`config.mk`:
```
export PLATFORM = ihp-sg13g2
export DESIGN_NAME = cpu_debug_panel
export DESIGN_NICKNAME = d
export VERILOG_FILES = /design/src/rtl/cpu_debug_panel.sv
export SDC_FILE = /design/constraint.sdc
export NUM_CORES = 1
export LEC_CHECK = 0
export ABC_AREA = 1
export ABC_CLOCK_PERIOD_IN_PS = 1500
export CAP_MARGIN = 10
export CELL_PAD_IN_SITES_DETAIL_PLACEMENT = 0
export CELL_PAD_IN_SITES_GLOBAL_PLACEMENT = 1
export CORE_ASPECT_RATIO = 0.8
export CORE_MARGIN = 20
export CORE_UTILIZATION = 43
export CTS_CLUSTER_DIAMETER = 80
export DETAILED_ROUTE_END_ITERATION = 8
export DONT_BUFFER_PORTS = 1
export GPL_ROUTABILITY_DRIVEN = 0
export GPL_TIMING_DRIVEN = 0
export PLACE_DENSITY = 0.87
export SYNTH_ARGS = -nofsm -noshare
export SYNTH_HDL_FRONTEND = slang
export SYNTH_SLANG_ARGS = --single-unit
```
`constraint.sdc`:
```
create_clock -name clock_100mhz -period 1.5 [get_ports clock_100mhz]
set_input_delay 0.225 -clock clock_100mhz [delete_from_list [all_inputs] [get_ports clock_100mhz]]
set_output_delay 0.225 -clock clock_100mhz [all_outputs]
set_load 0.1 [all_outputs]
```
`src/rtl/cpu_debug_panel.sv`:
```
// Front-panel run/halt/step controller with debounced buttons and register view.
// Optional PC breakpoint enabled by defining DEBUG_PANEL_BREAKPOINT_EN.
module cpu_debug_panel #(
  parameter int NUM_REGS        = 10,
  parameter int DIV_WIDTH       = 24,
  parameter int DEBOUNCE_CYCLES = 1000000,
  parameter int SEL_WIDTH       = $clog2(NUM_REGS)
) (
  input  logic                     clock_100mhz,
  input  logic                     reset,
  input  logic [4:0]               speed,
  input  logic                     btn_run,
  input  logic                     btn_step,
  input  logic                     btn_next,
  input  logic                     btn_prev,
  input  logic                     btn_home,
  input  logic [31:0]              pc_in,
  input  logic [NUM_REGS*32-1:0]   regs_in,
`ifdef DEBUG_PANEL_BREAKPOINT_EN
  input  logic [31:0]              breakpoint,
`endif
  output logic                     cpu_enable,
  output logic [1:0]               mode,
  output logic [SEL_WIDTH-1:0]     sel,
  output logic [31:0]              word_out,
  output logic                     halted
);

  localparam int CNT_W = $clog2(DEBOUNCE_CYCLES + 1);
  localparam int B_RUN = 0, B_STEP = 1, B_NEXT = 2, B_PREV = 3, B_HOME = 4;

  typedef enum logic [1:0] {
    HALT = 2'd0,
    RUN  = 2'd1,
    STEP = 2'd2
  } mode_e;

  logic [4:0]            btn_raw;
  logic [4:0]            sync1_q, sync2_q;
  logic [4:0]            level_q, level_d;
  logic [4:0]            edge_q, edge_d;
  logic [4:0][CNT_W-1:0] cnt_q, cnt_d;

  logic [DIV_WIDTH-1:0]  div_q, div_d, mask;
  logic                  tick;
  int unsigned           eff;

  mode_e                 mode_q, mode_d;
  logic                  en_q, en_d;
  logic                  skip_q, skip_d;
  logic [SEL_WIDTH-1:0]  sel_q, sel_d;
  logic [31:0]           word_q, word_d;

  assign btn_raw = {btn_home, btn_prev, btn_next, btn_step, btn_run};

  // Counter tracks consecutive synchronised samples that disagree with the accepted level.
  always_comb begin
    level_d = level_q;
    edge_d  = '0;
    for (int unsigned i = 0; i < 5; i++) begin
      cnt_d[i] = '0;
      if (sync2_q[i] != level_q[i]) begin
        if (cnt_q[i] == CNT_W'(DEBOUNCE_CYCLES - 1)) begin
          level_d[i] = sync2_q[i];
          edge_d[i]  = sync2_q[i];
        end else begin
          cnt_d[i] = cnt_q[i] + CNT_W'(1);
        end
      end
    end
  end

  always_comb begin
    if ({27'd0, speed} >= 32'(DIV_WIDTH)) eff = DIV_WIDTH - 1;
    else                                  eff = {27'd0, speed};
    mask  = {DIV_WIDTH{1'b1}} >> (DIV_WIDTH - 1 - eff);
    tick  = (div_q & mask) == mask;
    div_d = div_q + DIV_WIDTH'(1);
  end

  always_comb begin
    mode_d = mode_q;
    en_d   = 1'b0;
    skip_d = skip_q;
    unique case (mode_q)
      RUN: begin
        if (edge_q[B_RUN]) begin
          mode_d = HALT;
        end else if (tick) begin
`ifdef DEBUG_PANEL_BREAKPOINT_EN
          if (pc_in == breakpoint && !skip_q) mode_d = HALT;
          else                                en_d   = 1'b1;
`else
          en_d = 1'b1;
`endif
        end
      end
      HALT: begin
        if (edge_q[B_RUN]) begin
          mode_d = RUN;
          skip_d = 1'b1;
        end else if (edge_q[B_STEP]) begin
          mode_d = STEP;
          en_d   = 1'b1;
        end
      end
      STEP:    mode_d = HALT;
      default: mode_d = HALT;
    endcase
    if (en_d) skip_d = 1'b0;
  end

  always_comb begin
    sel_d = sel_q;
    if (edge_q[B_HOME]) begin
      sel_d = '0;
    end else if (edge_q[B_NEXT] && !edge_q[B_PREV]) begin
      sel_d = (sel_q == SEL_WIDTH'(NUM_REGS - 1)) ? '0 : sel_q + SEL_WIDTH'(1);
    end else if (edge_q[B_PREV] && !edge_q[B_NEXT]) begin
      sel_d = (sel_q == '0) ? SEL_WIDTH'(NUM_REGS - 1) : sel_q - SEL_WIDTH'(1);
    end
  end

  always_comb begin
    word_d = '0;
    for (int unsigned i = 0; i < NUM_REGS; i++) begin
      if (sel_q == SEL_WIDTH'(i)) word_d = regs_in[32*i +: 32];
    end
  end

  always_ff @(posedge clock_100mhz) begin
    if (!reset) begin
      sync1_q <= '0;
      sync2_q <= '0;
      level_q <= '0;
      edge_q  <= '0;
      cnt_q   <= '0;
      div_q   <= '0;
      mode_q  <= RUN;
      en_q    <= 1'b0;
      skip_q  <= 1'b1;
      sel_q   <= '0;
      word_q  <= '0;
    end else begin
      sync1_q <= btn_raw;
      sync2_q <= sync1_q;
      level_q <= level_d;
      edge_q  <= edge_d;
      cnt_q   <= cnt_d;
      div_q   <= div_d;
      mode_q  <= mode_d;
      en_q    <= en_d;
      skip_q  <= skip_d;
      sel_q   <= sel_d;
      word_q  <= word_d;
    end
  end

  assign cpu_enable = en_q;
  assign mode       = mode_q;
  assign halted     = (mode_q == HALT);
  assign sel        = sel_q;
  assign word_out   = word_q;

endmodule

```
==> results.py <==
metrics = {
    "synth": {
        "synth-seq-cells": 183,
        "synth.cell_area_um2": 18180,
        "avgSynthCellArea_um2": 14.65,
        "yosys.area.top_type": "dfrbpq_1",
        "ys_types": 28,
        "synth.yosys.warnings": 1,
        "yosys-top-cells-area": "dfrbpq_1 49%, nor2_1 6.8%, nor3_1 6.0%",
        "syn_inst": 1241,
        "synth-seq-area-share_pct": 49.32,
        "synth.top_cell.area_share_pct": 49.32,
    },
    "drt": {
        "num_vias": 11070,
        "totalWireLength_mm": 59.56,
        "first_iter_violations": 976,
        "firstDrtPassIters": 5,
        "via_per_inst": 6.060,
        "drc": 0,
        "wl_per_cell_um": 32.62,
        "ant_nets": 0,
    },
    "placed_design": {
        "io_buffers": 0,
        "place_ws_ps": -867.7,
        "dp_hpwl_mm": 42.98,
    },
    "sta": {
        "fmax_mhz": 585.9,
        "worst_pin_slew_ps": 480.0,
        "setup_slack_ps": -206.7,
        "skew_ps": 4.554,
        "hold_viol": 0,
        "drv_fanout": 1,
        "fin_crit_sh_pct": 113.8,
        "final-setup-viol-count": 58,
        "slew_violations": 0,
        "rsz0062_at_grt": "yes",
        "relSlewSlack_pct": 80.86,
        "timing.final.crit_period_ps": 1707,
    },
    "clocking": {
        "clk_pin_slew_ps": 30,
        "clkLatencyLatePin_ps": 370,
        "h-tree-depth": 5,
        "cts_buffers": 49,
        "cts_root_buf": "buf_8",
        "clock-sinks": 183,
        "cts_tree": "built",
        "cts_buffer_depth": 3,
    },
    "flow_run": {
        "max-cap-violations": 0,
    },
    "grt": {
        "grt_pass1_wl_mm": 84.12,
        "antenna_found_initial": 0,
        "globalRouteTotalUtil_pct": 12.33,
        "grt_pass1_vias": 10760,
        "grt_overflow": 0,
        "grt_max_degree": 17,
    },
    "finish": {
        "diodes": 0,
        "multiInputGateArea_um2": 8809,
        "final_nets": 2181,
        "drive_above_1_share_pct": 23.33,
        "final_core_util_pct": 64.37,
        "seqCellArea_um2": 9001,
        "syn_to_final_growth_pct": 44.33,
        "fillCellCount": 1979,
    },
    "floorplan": {
        "die_area_um2": 60430,
        "taps": 0,
        "ios": 404,
        "die_height_um": 223.9,
        "fp.coreArea_um2": 40760,
        "die_w_um": 269.9,
        "rows": 47,
        "initial_core_util_pct": 44.60,
    },
    "critical_path": {
        "rr_startpoint": "sel[3]$_SDFFE_PP0P_",
        "worstSetupStartpointType": "register",
        "path_max_fanout": 8,
        "critical_path_class": "reg2reg",
        "rrSetupSlack_ps": -210,
        "arrival_ps": 1960,
        "cp-startpoint": "sel[3]$_SDFFE_PP0P_",
        "timing.critical_path.required_ps": 1760,
        "crit_path_end_kind": "register",
    },
    "power_and_ir_drop": {
        "combPwrFrac_pct": 2.5,
        "power.internal_uw": 9992,
        "switching_share_pct": 16.18,
        "vdd_ir_drop_max_uv": 8939,
        "p_per_area_nw_per_um2": 454.3,
        "seq_power_share_pct": 57.5,
        "p_leak_uw": 1.111,
        "power.switching_uw": 1929,
        "power.clock.fraction_pct": 40.0,
    },
    "run_status": {
        "status": "finished, violations left",
        "violations": "max-fanout violations, negative setup slack",
    },
    "min_path": {
        "hp-start": "regs_in[160]",
        "hold_class": "in2reg",
    },
}
-- kinds of logic (layout without fill, tap and decap cells) --
| group | Yosys count | after routing | share of synthesized area (%) |
|---|---|---|---|
| simple gates | 692 | 692 | 33.64 |
| flops | 183 | 183 | 49.32 |
| other cells | 1 | 183 | 0.03992 |
| buf+inv | 188 | 591 | 6.138 |
| compound gates | 170 | 170 | 10.31 |
| xor+xnor | 7 | 7 | 0.5589 |
-- power by group through the flow --
| stage | clock [uW] | sequential, uW | combinational, uW |
|---|---|---|---|
| floorplan | 0 | 6890 | 188 |
| global placement | 0 | 6910 | 231 |
| detailed placement | 0 | 6910 | 244 |
| CTS | 4790 | 6850 | 260 |
| global route | 5020 | 6850 | 329 |
| finish | 4770 | 6850 | 299 |
-- layout by cell type (no fill, tap or decap), types with 13 or more instances in the layout --
master / n
nand3_1: 27
nor2_1: 141
a221oi_1: 43
inv_1: 123
nor2_2: 36
a21oi_2: 18
buf_2: 52
nor3_1: 87
inv_2: 21
nor2b_1: 81
a21oi_1: 34
nor3_2: 46
nor2b_2: 24
tiehi: 183
nand2_2: 60
o21ai_1: 20
dfrbpq_2: 20
buf_8: 75
nand2_1: 100
dfrbpq_1: 163
nand4_1: 14
buf_16: 41
buf_1: 255
a22oi_1: 55
nor4_1: 13
-- layout make-up --
type | count | share of cell area (%)
sequential | 183 | 34.30
multi-input combinational | 869 | 33.57
timing repair buffer | 345 | 14.77
clock buffer | 51 | 5.788
tie | 183 | 5.062
inverter | 143 | 3.278
buffer | 43 | 3.042
clock inverter | 9 | 0.1867
-- critical path, cell delays in order (launching register included) --
cell and delay, ps:
dfrbpq_2 340, buf_8 150, nor2_2 50, buf_1 100
nand2_2 70, inv_4 50, buf_8 80, buf_16 80
a221oi_1 230, nand4_1 300, and2_1 140
-- layer usage --
metal | up-vias | global-route usage, % | wire length (um)
Metal1 | 5325 | - | -
Metal2 | 4999 | 28.57 | 27710
Metal3 | 689 | 19.41 | 25330
Metal4 | 53 | 2.175 | 5801
Metal5 | - | 0.2500 | 709
-- repair_timing --
item | in CTS | in global routing
setup buffers | 342 | 108
hold endpoints to repair | 5 | 0
pin swaps | 87 | 122
endpoints found under the setup margin | 77 | 138
resized for setup | 203 | 223
hold buffers | 5 | 0
-- through the flow --
| stage | power [uW] | hold WS (ps) | TNS [ps] | cells | instance area (um2) |
|---|---|---|---|---|---|
| after CTS | 11900 | 8.805 | -3432 | 1867 | 25130 |
| after global routing | 12200 | 27.54 | -11780 | 1826 | 26240 |
| after floorplan | 7077 | 241.2 | -274.3 | 1423 | 19550 |
| after global placement | 7138 | 246.5 | -24180 | 1423 | 19550 |
| final | 11920 | 32.92 | -4245 | 1826 | 26240 |
| after detailed placement | 7152 | 246.2 | -28360 | 1467 | 19870 |
-- path summary, 6_finish.rpt --
kind	cells after the start	to
worst max register to register	10	word_out[18]$_SDFF_PN0_
worst min-delay path	2	word_out[0]$_SDFF_PN0_
worst min register to register	2	sync2_q[4]$_SDFF_PN0_
worst max-delay path	10	word_out[18]$_SDFF_PN0_
-- cells in the mapped netlist --
cell type / n
nand3b_1: 5
dfrbpq_1: 183
buf_1: 44
a22oi_1: 55
tiehi: 1
inv_1: 141
nor2_1: 171
buf_4: 1
inv_2: 2
a21oi_1: 52
and3_1: 10
nand2_1: 135
and4_1: 9
nor2b_2: 19
nand4_1: 14
nand3_1: 27
or2_1: 8
nor2_2: 6
nor3_1: 120
and2_1: 14
nor3_2: 13
nor2b_1: 86
nand2_2: 25
a221oi_1: 43
o21ai_1: 20
nor4_1: 24
nand2b_1: 6
xnor2_1: 7
-- registers in the layout (all words and copies together) (netlist names) --
signal	count
div_q	24
cpu_enable	1
sel	4
word_out	32
edge_q	5
cnt_q	100
level_q	5
mode	2
sync2_q	5
sync1_q	5
Power figures use the tool's default switching activity.
